File: config.mk
export PLATFORM = asap7
export DESIGN_NAME = mnist_score_argmax
export DESIGN_NICKNAME = d
export VERILOG_FILES = /design/src/rtl/mnist_score_argmax.sv
export SDC_FILE = /design/constraint.sdc
export NUM_CORES = 2
export LEC_CHECK = 0
export BUFFER_PORTS_ARGS = -buffer_cell BUFx2_ASAP7_75t_R
export CAP_MARGIN = 15
export CORE_UTILIZATION = 35
export CORNER = WC
export CTS_BUF_LIST = BUFx4_ASAP7_75t_R BUFx8_ASAP7_75t_R
export CTS_CLUSTER_SIZE = 10
export DETAILED_ROUTE_END_ITERATION = 7
export PLACE_DENSITY = 0.53
export SYNTH_ARGS = -nofsm -noshare
export SYNTH_HDL_FRONTEND = slang
export SYNTH_SLANG_ARGS = --single-unit
File: constraint.sdc
# times in ps, capacitances in fF
create_clock -name clk -period 740 [get_ports clk]
set_clock_uncertainty 20 [all_clocks]
set_input_delay 111 -clock clk [delete_from_list [all_inputs] [get_ports clk]]
set_output_delay 111 -clock clk [all_outputs]
set_load 3 [all_outputs]
File: src/rtl/mnist_score_argmax.sv
// Per-class frame accumulator with a sequential ten-cycle argmax over the totals.
// Optional build macro SCORE_BIAS_EN adds the per-class bias B_k to each total before the compare.
module mnist_score_argmax #(
    parameter int DEBIT      = 22,
    parameter int NUM_BLOCKS = 784,
    parameter int ACC_W      = 33,
    parameter logic signed [ACC_W-1:0] B_0 = '0,
    parameter logic signed [ACC_W-1:0] B_1 = '0,
    parameter logic signed [ACC_W-1:0] B_2 = '0,
    parameter logic signed [ACC_W-1:0] B_3 = '0,
    parameter logic signed [ACC_W-1:0] B_4 = '0,
    parameter logic signed [ACC_W-1:0] B_5 = '0,
    parameter logic signed [ACC_W-1:0] B_6 = '0,
    parameter logic signed [ACC_W-1:0] B_7 = '0,
    parameter logic signed [ACC_W-1:0] B_8 = '0,
    parameter logic signed [ACC_W-1:0] B_9 = '0
) (
    input  logic                    clk,
    input  logic                    rst_n,
    input  logic                    frame_start,
    input  logic                    res_done,
    input  logic signed [DEBIT:0]   score_0,
    input  logic signed [DEBIT:0]   score_1,
    input  logic signed [DEBIT:0]   score_2,
    input  logic signed [DEBIT:0]   score_3,
    input  logic signed [DEBIT:0]   score_4,
    input  logic signed [DEBIT:0]   score_5,
    input  logic signed [DEBIT:0]   score_6,
    input  logic signed [DEBIT:0]   score_7,
    input  logic signed [DEBIT:0]   score_8,
    input  logic signed [DEBIT:0]   score_9,
    output logic [3:0]              digit,
    output logic signed [ACC_W-1:0] max_score,
    output logic                    digit_valid,
    output logic                    busy,
    output logic [9:0]              blk_cnt,
    output logic                    overrun
);

    typedef enum logic [1:0] {IDLE, ACCUM, ARGMAX, DONE} state_t;

`ifdef SCORE_BIAS_EN
    localparam bit BIAS_EN = 1'b1;
`else
    localparam bit BIAS_EN = 1'b0;
`endif

    localparam logic signed [ACC_W-1:0] BIAS [10] =
        '{B_0, B_1, B_2, B_3, B_4, B_5, B_6, B_7, B_8, B_9};

    state_t                  state_reg;
    logic signed [DEBIT:0]   score [10];
    logic signed [ACC_W-1:0] acc_reg [10];
    logic signed [ACC_W-1:0] best_reg;
    logic signed [ACC_W-1:0] cand;
    logic [3:0]              idx_reg;
    logic [3:0]              best_idx_reg;
    logic [3:0]              digit_reg;
    logic signed [ACC_W-1:0] max_score_reg;
    logic                    digit_valid_reg;
    logic                    busy_reg;
    logic [9:0]              blk_cnt_reg;
    logic                    overrun_reg;
    logic                    restart;

    assign score[0] = score_0;
    assign score[1] = score_1;
    assign score[2] = score_2;
    assign score[3] = score_3;
    assign score[4] = score_4;
    assign score[5] = score_5;
    assign score[6] = score_6;
    assign score[7] = score_7;
    assign score[8] = score_8;
    assign score[9] = score_9;

    // With the bias disabled the addend is a constant zero and the adder folds away.
    always_comb begin
        cand = acc_reg[idx_reg] + (BIAS_EN ? BIAS[idx_reg] : '0);
    end

    // A frame_start seen in DONE is deliberately ignored; it only counts if still high in IDLE.
    assign restart = frame_start && (state_reg != DONE);

    always_ff @(posedge clk or negedge rst_n) begin
        if (!rst_n) begin
            state_reg       <= IDLE;
            for (int k = 0; k < 10; k++) acc_reg[k] <= '0;
            best_reg        <= '0;
            idx_reg         <= '0;
            best_idx_reg    <= '0;
            digit_reg       <= '0;
            max_score_reg   <= '0;
            digit_valid_reg <= 1'b0;
            busy_reg        <= 1'b0;
            blk_cnt_reg     <= '0;
            overrun_reg     <= 1'b0;
        end else begin
            digit_valid_reg <= 1'b0;
            if (restart) begin
                for (int k = 0; k < 10; k++) acc_reg[k] <= '0;
                blk_cnt_reg <= '0;
                overrun_reg <= 1'b0;
                idx_reg     <= '0;
                state_reg   <= ACCUM;
                busy_reg    <= 1'b1;
            end else begin
                case (state_reg)
                    IDLE: begin
                        if (res_done) overrun_reg <= 1'b1;
                    end
                    ACCUM: begin
                        if (res_done) begin
                            for (int k = 0; k < 10; k++)
                                acc_reg[k] <= acc_reg[k] + ACC_W'(score[k]);
                            blk_cnt_reg <= blk_cnt_reg + 10'd1;
                            if (blk_cnt_reg == 10'(NUM_BLOCKS - 1)) begin
                                idx_reg   <= '0;
                                state_reg <= ARGMAX;
                            end
                        end
                    end
                    ARGMAX: begin
                        if (res_done) overrun_reg <= 1'b1;
                        // Strict greater-than keeps the lower index on a tie.
                        if (idx_reg == 4'd0 || cand > best_reg) begin
                            best_reg     <= cand;
                            best_idx_reg <= idx_reg;
                        end
                        if (idx_reg == 4'd9) begin
                            idx_reg   <= '0;
                            state_reg <= DONE;
                        end else begin
                            idx_reg <= idx_reg + 4'd1;
                        end
                    end
                    DONE: begin
                        if (res_done) overrun_reg <= 1'b1;
                        digit_reg       <= best_idx_reg;
                        max_score_reg   <= best_reg;
                        digit_valid_reg <= 1'b1;
                        busy_reg        <= 1'b0;
                        state_reg       <= IDLE;
                    end
                    default: state_reg <= IDLE;
                endcase
            end
        end
    end

    assign digit       = digit_reg;
    assign max_score   = max_score_reg;
    assign digit_valid = digit_valid_reg;
    assign busy        = busy_reg;
    assign blk_cnt     = blk_cnt_reg;
    assign overrun     = overrun_reg;

endmodule

File: asap7_excerpts/config.mk
# Some lines of asap7/config.mk
# A value set with ?= is a default, which the design's own settings replace.
export DONT_USE_CELLS          = *x1p*_ASAP7* *xp*_ASAP7*
export DONT_USE_CELLS          += SDF* ICG*
export IO_PLACER_H             ?= M4
export IO_PLACER_V             ?= M5
export PLACE_DENSITY ?= 0.60
export MIN_ROUTING_LAYER       ?= M2
export MIN_CLK_ROUTING_LAYER   ?= M4
export MAX_ROUTING_LAYER       ?= M7
File: asap7_excerpts/tech.lef
# Some lines of asap7/lef/asap7_tech_1x_201209.lef
LAYER M2
  TYPE ROUTING ;
  DIRECTION HORIZONTAL ;
  WIDTH 0.018 ;
  PITCH 0.045 0.036 ;
END M2
LAYER M3
  TYPE ROUTING ;
  DIRECTION VERTICAL ;
  PITCH 0.036 ;
  WIDTH 0.018 ;
END M3
LAYER M4
  TYPE ROUTING ;
  DIRECTION HORIZONTAL ;
  PITCH 0.048 ;
  WIDTH 0.024 ;
END M4
LAYER M5
  TYPE ROUTING ;
  DIRECTION VERTICAL ;
  PITCH 0.048 ;
  WIDTH 0.024 ;
END M5
LAYER M6
  TYPE ROUTING ;
  DIRECTION HORIZONTAL ;
  PITCH 0.064 ;
  WIDTH 0.032 ;
END M6
LAYER M7
  TYPE ROUTING ;
  DIRECTION VERTICAL ;
  PITCH 0.064 ;
  WIDTH 0.032 ;
  TYPE ROUTING ;
  DIRECTION VERTICAL ;
END M7
# Some lines of asap7/lef/asap7sc7p5t_28_R_1x_220121a.lef
SITE asap7sc7p5t
  CLASS CORE ;
  SIZE 0.054 BY 0.270 ;
END asap7sc7p5t
File: asap7_excerpts/setRC.tcl
# Some lines of asap7/setRC.tcl
# Resistance in kohm and capacitance in fF, per um of wire. Final timing uses extracted values instead.
set_layer_rc -layer M2 -resistance 4.62311E-02 -capacitance 1.84542E-01
set_layer_rc -layer M3 -resistance 3.63251E-02 -capacitance 1.53955E-01
set_layer_rc -layer M4 -resistance 2.03083E-02 -capacitance 1.89434E-01
set_layer_rc -layer M5 -resistance 1.93005E-02 -capacitance 1.71593E-01
set_layer_rc -layer M6 -resistance 1.18619E-02 -capacitance 1.76146E-01
set_layer_rc -layer M7 -resistance 1.25311E-02 -capacitance 1.47030E-01
set_wire_rc -signal -resistance 3.23151E-02 -capacitance 1.73323E-01
set_wire_rc -clock -resistance 5.13971E-02 -capacitance 1.44549E-01
File: asap7_excerpts/cells.lib
/* An excerpt, not the whole library; the values are those that the flow read. It holds, for a
   selection of cell families, the type with the most total area after synthesis. Some cells of the
   worst setup path after synthesis are included. Some of that path's arcs have their delay table,
   with only the index points near the path's slews and loads. Of an arc's conditions, only those
   that set its delay on the path are kept. Units and nominal conditions, the same in each file, are
   given once. Other cells, attributes and tables are omitted. */
/* asap7/lib/NLDM/asap7sc7p5t_AO_RVT_SS_nldm_211120.lib.gz */
library (asap7sc7p5t_AO_RVT_SS_nldm_211120) {
  delay_model : table_lookup;
  capacitive_load_unit (1,ff);
  leakage_power_unit : "1pW";
  time_unit : "1ps";
  voltage_unit : "1V";
  input_threshold_pct_fall : 50;
  input_threshold_pct_rise : 50;
  nom_temperature : 100;
  nom_voltage : 0.63;
  output_threshold_pct_fall : 50;
  output_threshold_pct_rise : 50;
  slew_lower_threshold_pct_fall : 10;
  slew_lower_threshold_pct_rise : 10;
  slew_upper_threshold_pct_fall : 90;
  slew_upper_threshold_pct_rise : 90;
  operating_conditions (PVT_0P63V_100C) {
    process : 1;
    temperature : 100;
    voltage : 0.63;
  }
  lu_table_template (delay_template_7x7_x1) {
    variable_1 : input_net_transition;
    variable_2 : total_output_net_capacitance;
  }
  cell (AO21x1_ASAP7_75t_R) {
    area : 0.08748;
    leakage_power () {
      value : 1595.57;
    }
    pin (Y) {
      direction : output;
      function : "(A1 * A2) + (B)";
      max_capacitance : 46.08;
    }
    pin (A1) {
      direction : input;
      capacitance : 0.514506;
    }
    pin (A2) {
      direction : input;
      capacitance : 0.528252;
    }
    pin (B) {
      direction : input;
      capacitance : 0.529141;
    }
  }
  cell (AO32x1_ASAP7_75t_R) {
    area : 0.11664;
    pin (Y) {
      direction : output;
      function : "(A1 * A2 * A3) + (B1 * B2)";
      max_capacitance : 46.08;
      timing () {
        related_pin : "A2";
        timing_sense : positive_unate;
        timing_type : combinational;
        when : "(A1 * A3 * B1 * !B2)";
        cell_fall (delay_template_7x7_x1) {
          index_1 ("10, 20");
          index_2 ("1.44, 2.88, 5.76");
          values ( \
            "48.4851, 57.1221, 72.2628", \
            "50.9727, 59.6455, 74.7935" \
          );
        }
      }
    }
    pin (A1) {
      direction : input;
      capacitance : 0.466978;
    }
    pin (A2) {
      direction : input;
      capacitance : 0.382854;
    }
    pin (A3) {
      direction : input;
      capacitance : 0.431154;
    }
    pin (B1) {
      direction : input;
      capacitance : 0.415392;
    }
    pin (B2) {
      direction : input;
      capacitance : 0.373094;
    }
  }
}
/* asap7/lib/NLDM/asap7sc7p5t_INVBUF_RVT_SS_nldm_220122.lib.gz */
library (asap7sc7p5t_INVBUF_RVT_SS_nldm_211120) {
  lu_table_template (delay_template_7x7_x1) {
    variable_1 : input_net_transition;
    variable_2 : total_output_net_capacitance;
  }
  cell (BUFx2_ASAP7_75t_R) {
    area : 0.0729;
    pin (Y) {
      direction : output;
      function : "A";
      max_capacitance : 92.16;
      timing () {
        related_pin : "A";
        timing_sense : positive_unate;
        timing_type : combinational;
        cell_fall (delay_template_7x7_x1) {
          index_1 ("20, 40, 80");
          index_2 ("1.44, 2.88, 5.76, 11.52");
          values ( \
            "32.9584, 37.607, 45.5072, 60.0092", \
            "39.9892, 44.6455, 52.5143, 66.8659", \
            "51.0861, 56.051, 64.2226, 78.8034" \
          );
        }
      }
    }
    pin (A) {
      direction : input;
      capacitance : 0.5065;
    }
  }
}
/* asap7/lib/NLDM/asap7sc7p5t_OA_RVT_SS_nldm_211120.lib.gz */
library (asap7sc7p5t_OA_RVT_SS_nldm_211120) {
  lu_table_template (delay_template_7x7_x1) {
    variable_1 : input_net_transition;
    variable_2 : total_output_net_capacitance;
  }
  cell (OA211x2_ASAP7_75t_R) {
    area : 0.11664;
    pin (Y) {
      direction : output;
      function : "(A1 * B * C) + (A2 * B * C)";
      max_capacitance : 92.16;
      timing () {
        related_pin : "A2";
        timing_sense : positive_unate;
        timing_type : combinational;
        cell_fall (delay_template_7x7_x1) {
          index_1 ("20, 40, 80");
          index_2 ("1.44, 2.88, 5.76");
          values ( \
            "52.4528, 58.554, 68.2722", \
            "58.2497, 64.3504, 74.0541", \
            "70.5449, 76.6304, 86.3603" \
          );
        }
      }
    }
    pin (A1) {
      direction : input;
      capacitance : 0.452518;
    }
    pin (A2) {
      direction : input;
      capacitance : 0.481403;
    }
    pin (B) {
      direction : input;
      capacitance : 0.364942;
    }
    pin (C) {
      direction : input;
      capacitance : 0.375156;
    }
  }
}
/* asap7/lib/NLDM/asap7sc7p5t_SEQ_RVT_SS_nldm_220123.lib */
library (asap7sc7p5t_SEQ_RVT_SS_nldm_220123) {
  lu_table_template (delay_template_7x7) {
    variable_1 : input_net_transition;
    variable_2 : total_output_net_capacitance;
  }
  cell (DFFASRHQNx1_ASAP7_75t_R) {
    area : 0.37908;
    leakage_power () {
      value : 4004.39;
    }
    pin (QN) {
      direction : output;
      function : "IQN";
      max_capacitance : 46.08;
      timing () {
        related_pin : "CLK";
        timing_sense : non_unate;
        timing_type : rising_edge;
        cell_fall (delay_template_7x7) {
          index_1 ("5, 10, 20");
          index_2 ("0.72, 1.44, 2.88");
          values ( \
            "80.3453, 89.6984, 103.894", \
            "82.1774, 91.5516, 105.75", \
            "85.879, 95.2297, 109.433" \
          );
        }
      }
    }
    pin (CLK) {
      direction : input;
      capacitance : 0.433982;
    }
    pin (D) {
      direction : input;
      capacitance : 0.527811;
    }
    pin (RESETN) {
      direction : input;
      capacitance : 0.704025;
    }
    pin (SETN) {
      direction : input;
      capacitance : 1.02641;
    }
    ff (IQN,IQNN) {
      clear : "!SETN";
      clocked_on : "CLK";
      next_state : "!D";
      preset : "!RESETN";
    }
  }
}
/* asap7/lib/NLDM/asap7sc7p5t_SIMPLE_RVT_SS_nldm_211120.lib.gz */
library (asap7sc7p5t_SIMPLE_RVT_SS_nldm_211120) {
  lu_table_template (delay_template_7x7_x1) {
    variable_1 : input_net_transition;
    variable_2 : total_output_net_capacitance;
  }
  cell (AND4x1_ASAP7_75t_R) {
    area : 0.10206;
    pin (Y) {
      direction : output;
      function : "(A * B * C * D)";
      max_capacitance : 46.08;
      timing () {
        related_pin : "A";
        timing_sense : positive_unate;
        timing_type : combinational;
        cell_rise (delay_template_7x7_x1) {
          index_1 ("10, 20, 40");
          index_2 ("1.44, 2.88");
          values ( \
            "46.7125, 57.6849", \
            "49.0651, 60.0527", \
            "54.798, 65.6762" \
          );
        }
      }
    }
    pin (A) {
      direction : input;
      capacitance : 0.553061;
    }
    pin (B) {
      direction : input;
      capacitance : 0.510941;
    }
    pin (C) {
      direction : input;
      capacitance : 0.507309;
    }
    pin (D) {
      direction : input;
      capacitance : 0.526481;
    }
  }
  cell (NAND2x1_ASAP7_75t_R) {
    area : 0.08748;
    pin (Y) {
      direction : output;
      function : "(!A) + (!B)";
      max_capacitance : 46.08;
      timing () {
        related_pin : "B";
        timing_sense : negative_unate;
        timing_type : combinational;
        cell_rise (delay_template_7x7_x1) {
          index_1 ("10, 20, 40");
          index_2 ("0.72, 1.44");
          values ( \
            "13.9611, 18.9133", \
            "17.548, 22.3197", \
            "23.1055, 29.3877" \
          );
        }
      }
    }
    pin (A) {
      direction : input;
      capacitance : 0.924899;
    }
    pin (B) {
      direction : input;
      capacitance : 0.924444;
    }
  }
  cell (XNOR2x2_ASAP7_75t_R) {
    area : 0.16038;
    leakage_power () {
      value : 3279.96;
    }
    pin (Y) {
      direction : output;
      function : "(A * B) + (!A * !B)";
      max_capacitance : 92.16;
    }
    pin (A) {
      direction : input;
      capacitance : 0.902191;
    }
    pin (B) {
      direction : input;
      capacitance : 0.858791;
    }
  }
  cell (XOR2x2_ASAP7_75t_R) {
    area : 0.16038;
    pin (Y) {
      direction : output;
      function : "(A * !B) + (!A * B)";
      max_capacitance : 92.16;
      timing () {
        related_pin : "B";
        timing_sense : negative_unate;
        timing_type : combinational;
        when : "A";
        cell_rise (delay_template_7x7_x1) {
          index_1 ("20, 40, 80");
          index_2 ("1.44, 2.88, 5.76");
          values ( \
            "53.2917, 59.2748, 69.5745", \
            "59.9333, 65.8999, 76.2168", \
            "69.838, 75.7896, 86.1243" \
          );
        }
      }
    }
    pin (A) {
      direction : input;
      capacitance : 0.847255;
    }
    pin (B) {
      direction : input;
      capacitance : 0.901156;
    }
  }
}
# The excerpt's cells in the synthesized netlist
[synth_cells_by_type]
columns = ["cell", "n", "total_area_um2"]
rows = [
  ["DFFASRHQNx1", 423, 160.351],
  ["XNOR2x2", 318, 51.001],
  ["AO21x1", 491, 42.953],
  ["NAND2x1", 391, 34.205],
  ["OA211x2", 224, 26.127],
  ["BUFx2", 298, 21.724],
  ["XOR2x2", 101, 16.198],
  ["AO32x1", 95, 11.081],
  ["AND4x1", 75, 7.654],
  ["types not in the excerpt (38)", 2499, 233.047],
  ["all cells", 4915, 604.341],
]

# Slew, load and delay along the worst setup path after synthesis
# OpenSTA, ideal clock, no wires.
[synth_launch]
path_type = "register -> register"
launch_clk_at_ps = 0.0
[synth_arcs]
columns = ["cell", "pins", "edges", "input_slew_ps", "fanout", "load_cap_fF", "cell_delay_ps", "out_arrival_ps"]
rows = [
  ["DFFASRHQNx1", "CLK -> QN", "rise -> fall", 0.0, 1, 0.95, 81.5, 81.5],
  ["BUFx4f", "A -> Y", "fall -> fall", 38.1, 5, 5.18, 41.4, 122.9],
  ["BUFx6f", "A -> Y", "fall -> fall", 20.7, 10, 8.09, 34.7, 157.6],
  ["BUFx2", "A -> Y", "fall -> fall", 20.9, 10, 5.81, 45.9, 203.5],
  ["BUFx2", "A -> Y", "fall -> fall", 35.8, 10, 5.68, 50.8, 254.4],
  ["OA211x2", "A2 -> Y", "fall -> fall", 35.3, 1, 0.51, 53.0, 307.3],
  ["OR3x1", "B -> Y", "fall -> fall", 19.7, 1, 0.38, 43.0, 350.3],
  ["AO32x1", "A2 -> Y", "fall -> fall", 15.6, 3, 2.45, 56.0, 406.2],
  ["XOR2x2", "B -> Y", "fall -> rise", 35.2, 1, 0.55, 54.6, 460.9],
  ["AND4x1", "A -> Y", "rise -> rise", 14.8, 3, 2.25, 54.0, 514.9],
  ["AND3x1", "B -> Y", "rise -> rise", 43.8, 1, 0.47, 40.7, 555.6],
  ["OA31x2", "B1 -> Y", "rise -> rise", 17.3, 1, 1.00, 41.5, 597.1],
  ["OA31x2", "A3 -> Y", "rise -> rise", 18.5, 2, 1.42, 40.2, 637.3],
  ["OAI21x1", "A2 -> Y", "rise -> fall", 21.3, 5, 3.39, 27.1, 664.4],
  ["BUFx3", "A -> Y", "fall -> fall", 51.8, 10, 9.24, 55.4, 719.8],
  ["NAND2x1", "B -> Y", "fall -> rise", 38.2, 1, 0.53, 21.0, 740.8],
  ["OA21x2", "B -> Y", "rise -> rise", 32.6, 1, 0.53, 34.7, 775.5],
]
[synth_path_end]
arrival_time_ps = 775.5
required_time_ps = 685.9
path_slack_ps = -89.6

==> impl_metrics.tcl <==
set metrics [dict create \
    status "finished, violations left" \
    violations "setup timing" \
    hold_class "in2reg" \
    cts.reportedPaths.clkPinSlew_ps 22 \
    tightestPinTransition_ps 237 \
    vias_per_cell 7.87 \
    async_reset_ff_share_pct 100 \
    floorplan.rows 153 \
    crit_cells 17 \
    vias 52200 \
    crit_chain "BUFx6f > BUFx6f > BUFx6f > NAND2x1 > OA211x2 > OR3x1 > AO32x1 > XOR2x2 > OA211x2 > AND5x2 > AO32x1 > OA31x2 > OA31x2 > OAI21x1 > BUFx6f > OR3x1 > OA21x2" \
    cts_tree "done" \
    grt_max_degree 73 \
    drt_iter0_drc 1286 \
    cts_made_buffers 61 \
    rsz0062_at_grt "true" \
    preCtsSetupSlack_ps -134 \
    num_io_pins 284 \
    synth_ff_type "DFFASRHQNx1" \
    die_h_um 43.6 \
    wl_per_cell_um 2.87 \
    pwr_density_cell_nw_per_um2 4630 \
    drcViolationCount 0 \
    hold_path_end "acc_reg[165]" \
    max_stage_delay_ps 86 \
    slew_violations 0 \
    clock.fmax_mhz 1130 \
    syn-mean-instance-area_um2 0.123 \
    grt_first_pass_wirelength_um 27100 \
    cts_max_path_buffers 3 \
    min_from "score_4[0]" \
    relSlewSlack_pct 26.0 \
    required_ps 826 \
    drv_cap 0 \
    diodes 0 \
    fillers 9096 \
    cp_slowest_cell "DFFASRHQNx1" \
    timing.rr.start "idx_reg[1]" \
    core_um2 1720 \
    fin_crit_ps 883 \
    crit_type "reg2reg" \
    ir_drop_v 0.00202 \
    startpoint_type "register" \
    holdPathStages 3 \
    die_area_um2 1900 \
    cts_root_buf "BUFx8" \
    areaGrowthSynthToFinish_pct 18.3 \
    yosys_warnings 1 \
    r2r-end "best_reg[9]" \
    fin_crit_sh_pct 119 \
    drt_first_pass_iters 4 \
    synth_cell_types 47 \
    wl_um 19000 \
    clkSinkCount 423 \
    nets 6438 \
    routabilityCongestion 0.631 \
    grt.total_usage_pct 11.5 \
    reg2reg_slack_ps -143 \
    clock_latency_ps 143 \
    worst_slack_ps -143 \
    largest_register_ffs 330 \
    cp_top_family "compound AO/OA/AOI/OAI gates" \
    grt_pass1_vias 44500 \
    final-hold-violation-count 0 \
    die_x_um 43.6 \
    yosysSeqAreaShare_pct 26.5 \
    ff2ff_path_depth 17 \
    power_mw 3.31 \
    synth.ff_latch_count 423 \
    critPathBufInv 4 \
    power_leakage_nw 8270 \
    overflow 0 \
    syn_area_um2 604 \
    hpwl_um 15200 \
    worstSetupEndpointType "register" \
    io_buffers 283 \
    cts_max_level 2 \
    worst-path-max-fanout 21 \
    setup_viol 49 \
    start_util_pct 35.2 \
    crit_top_cell "BUFx6f" \
    arrival_ps 969 \
    antenna_left 0 \
    synthCells 4915 \
    drive_gt1_share_pct 42.6 \
]
## cell type report
class	instances	area, um^2	area share [%]
Multi-Input combinational cell	3618	395	55.3
Sequential cell	423	160	22.4
Timing Repair Buffer	1135	89.3	12.5
Inverter	532	23.6	3.30
Tie cell	423	18.5	2.59
Clock buffer	95	15.8	2.21
Tap cell	383	11.2	1.56
Clock inverter	16	1.11	0.155
## synth_stat cells (all sizes together), types with 67 or more instances
library cell | number | share of area [%]
AND2 | 248 | 3.6
AND3 | 341 | 4.9
AND4 | 75 | 1.3
AO21 | 491 | 7.1
AO32 | 95 | 1.8
AOI21 | 67 | 1.3
BUF | 341 | 4.4
DFFASRHQN | 423 | 27
INV | 532 | 3.9
MAJ | 117 | 2.5
NAND2 | 391 | 5.7
NOR2 | 113 | 1.6
OA21 | 242 | 4.1
OA211 | 224 | 4.3
OAI21 | 257 | 5.0
OR2 | 92 | 1.3
OR3 | 114 | 1.7
XNOR2 | 319 | 8.5
XOR2 | 101 | 2.7
## per-stage QoR
step                      std cells  area [um^2]  hold slack, ps  TNS (ps)  util, %
final                          6625          715            18.0     -5239     41.7
after global routing           6625          715            5.78     -6033     41.7
after CTS                      6622          714            8.11     -5052     41.6
after detailed placement       6489          694            62.9     -6154     40.4
after global placement         6489          694            61.9     -5946     40.4
after floorplan                5337          625            59.0     -2898        -
## logic make-up (layout without fill, tap and decap cells)
kind of cell | Yosys count | in the layout | synth area share, %
AOI/OAI and AO/OA | 1561 | 1561 | 28.5
and+or+nand+nor | 1510 | 1510 | 22.7
buffers and inverters | 873 | 1778 | 8.21
DFF | 423 | 423 | 26.5
xor gates and xnor gates | 420 | 420 | 11.1
adders and majority gates | 127 | 127 | 2.88
other | 1 | 423 | 0.00724
## worst max path at each step
stage	slack, ps	to	start
after detailed placement	-134	best_reg[25]	idx_reg[1]
after floorplan	-78	best_reg[17]	idx_reg[1]
after CTS	-137	best_reg[17]	idx_reg[1]
after global routing	-154	best_reg[17]	idx_reg[1]
after global placement	-132	best_reg[25]	idx_reg[1]
final	-143	best_reg[9]	idx_reg[1]
## report_power, final
part	internal [mW]	total [mW]	switching, mW
logic	1.03	2.01	0.979
registers	0.614	0.752	0.137
clock network	0.325	0.549	0.224
total	1.96	3.31	1.34
## timing repair
| item | in CTS | in global routing |
|---|---|---|
| endpoints found under the hold margin | 43 | 0 |
| setup endpoints to repair | 78 | 93 |
| hold buffers | 4 | 0 |
| gates cloned | 0 | 2 |
| pin swaps | 69 | 35 |
| setup buffers | 18 | 1 |
## layout by cell type (no fill, tap or decap), types with 11 or more instances in the layout
| master | Yosys | layout |
|---|---|---|
| AOI21x1 | 67 | 67 |
| AND3x1 | 341 | 339 |
| OA21x2 | 242 | 242 |
| INVx1 | 532 | 516 |
| DFFASRHQNx1 | 423 | 423 |
| AO32x1 | 95 | 95 |
| OR5x1 | 27 | 27 |
| AO21x1 | 491 | 487 |
| NOR2x1 | 113 | 113 |
| TIEHIx1 | 1 | 423 |
| BUFx3 | 23 | 87 |
| AOI211x1 | 21 | 21 |
| XOR2x2 | 101 | 101 |
| OAI21x1 | 257 | 257 |
| INVx3 | 0 | 12 |
| OAI22x1 | 20 | 20 |
| BUFx5 | 4 | 12 |
| BUFx8 | 0 | 86 |
| AND4x1 | 75 | 75 |
| AND5x1 | 29 | 28 |
| OR4x1 | 56 | 56 |
| MAJx2 | 117 | 117 |
| BUFx2 | 298 | 973 |
| NAND3x1 | 13 | 11 |
| BUFx6f | 7 | 55 |
| OA31x2 | 13 | 13 |
| OR2x2 | 92 | 92 |
| AO221x1 | 38 | 38 |
| NOR3x1 | 11 | 11 |
| XNOR2x2 | 318 | 318 |
| AO22x1 | 46 | 41 |
| OA211x2 | 224 | 224 |
| AND2x2 | 248 | 243 |
| AOI22x1 | 11 | 11 |
| OR3x1 | 114 | 114 |
| INVx2 | 0 | 17 |
| BUFx4 | 5 | 11 |
| NAND2x1 | 391 | 391 |
## tightest hold or removal path, stage by stage
cell	delay, ps
BUFx2	31
AOI21x1	19
OA21x2	36
## routing by layer
layer	track usage, %	part of all wire [%]	vias to the layer above	wire length (um)
M5	2.83	3.7	2	711
M3	22.4	47	3192	8850
M4	2.99	9.9	366	1880
M1	-	-	19300	-
M6	0	0	0	0
M2	28.4	40	29300	7580
M7	0	0	-	0
(Power assumes the default switching activity.)
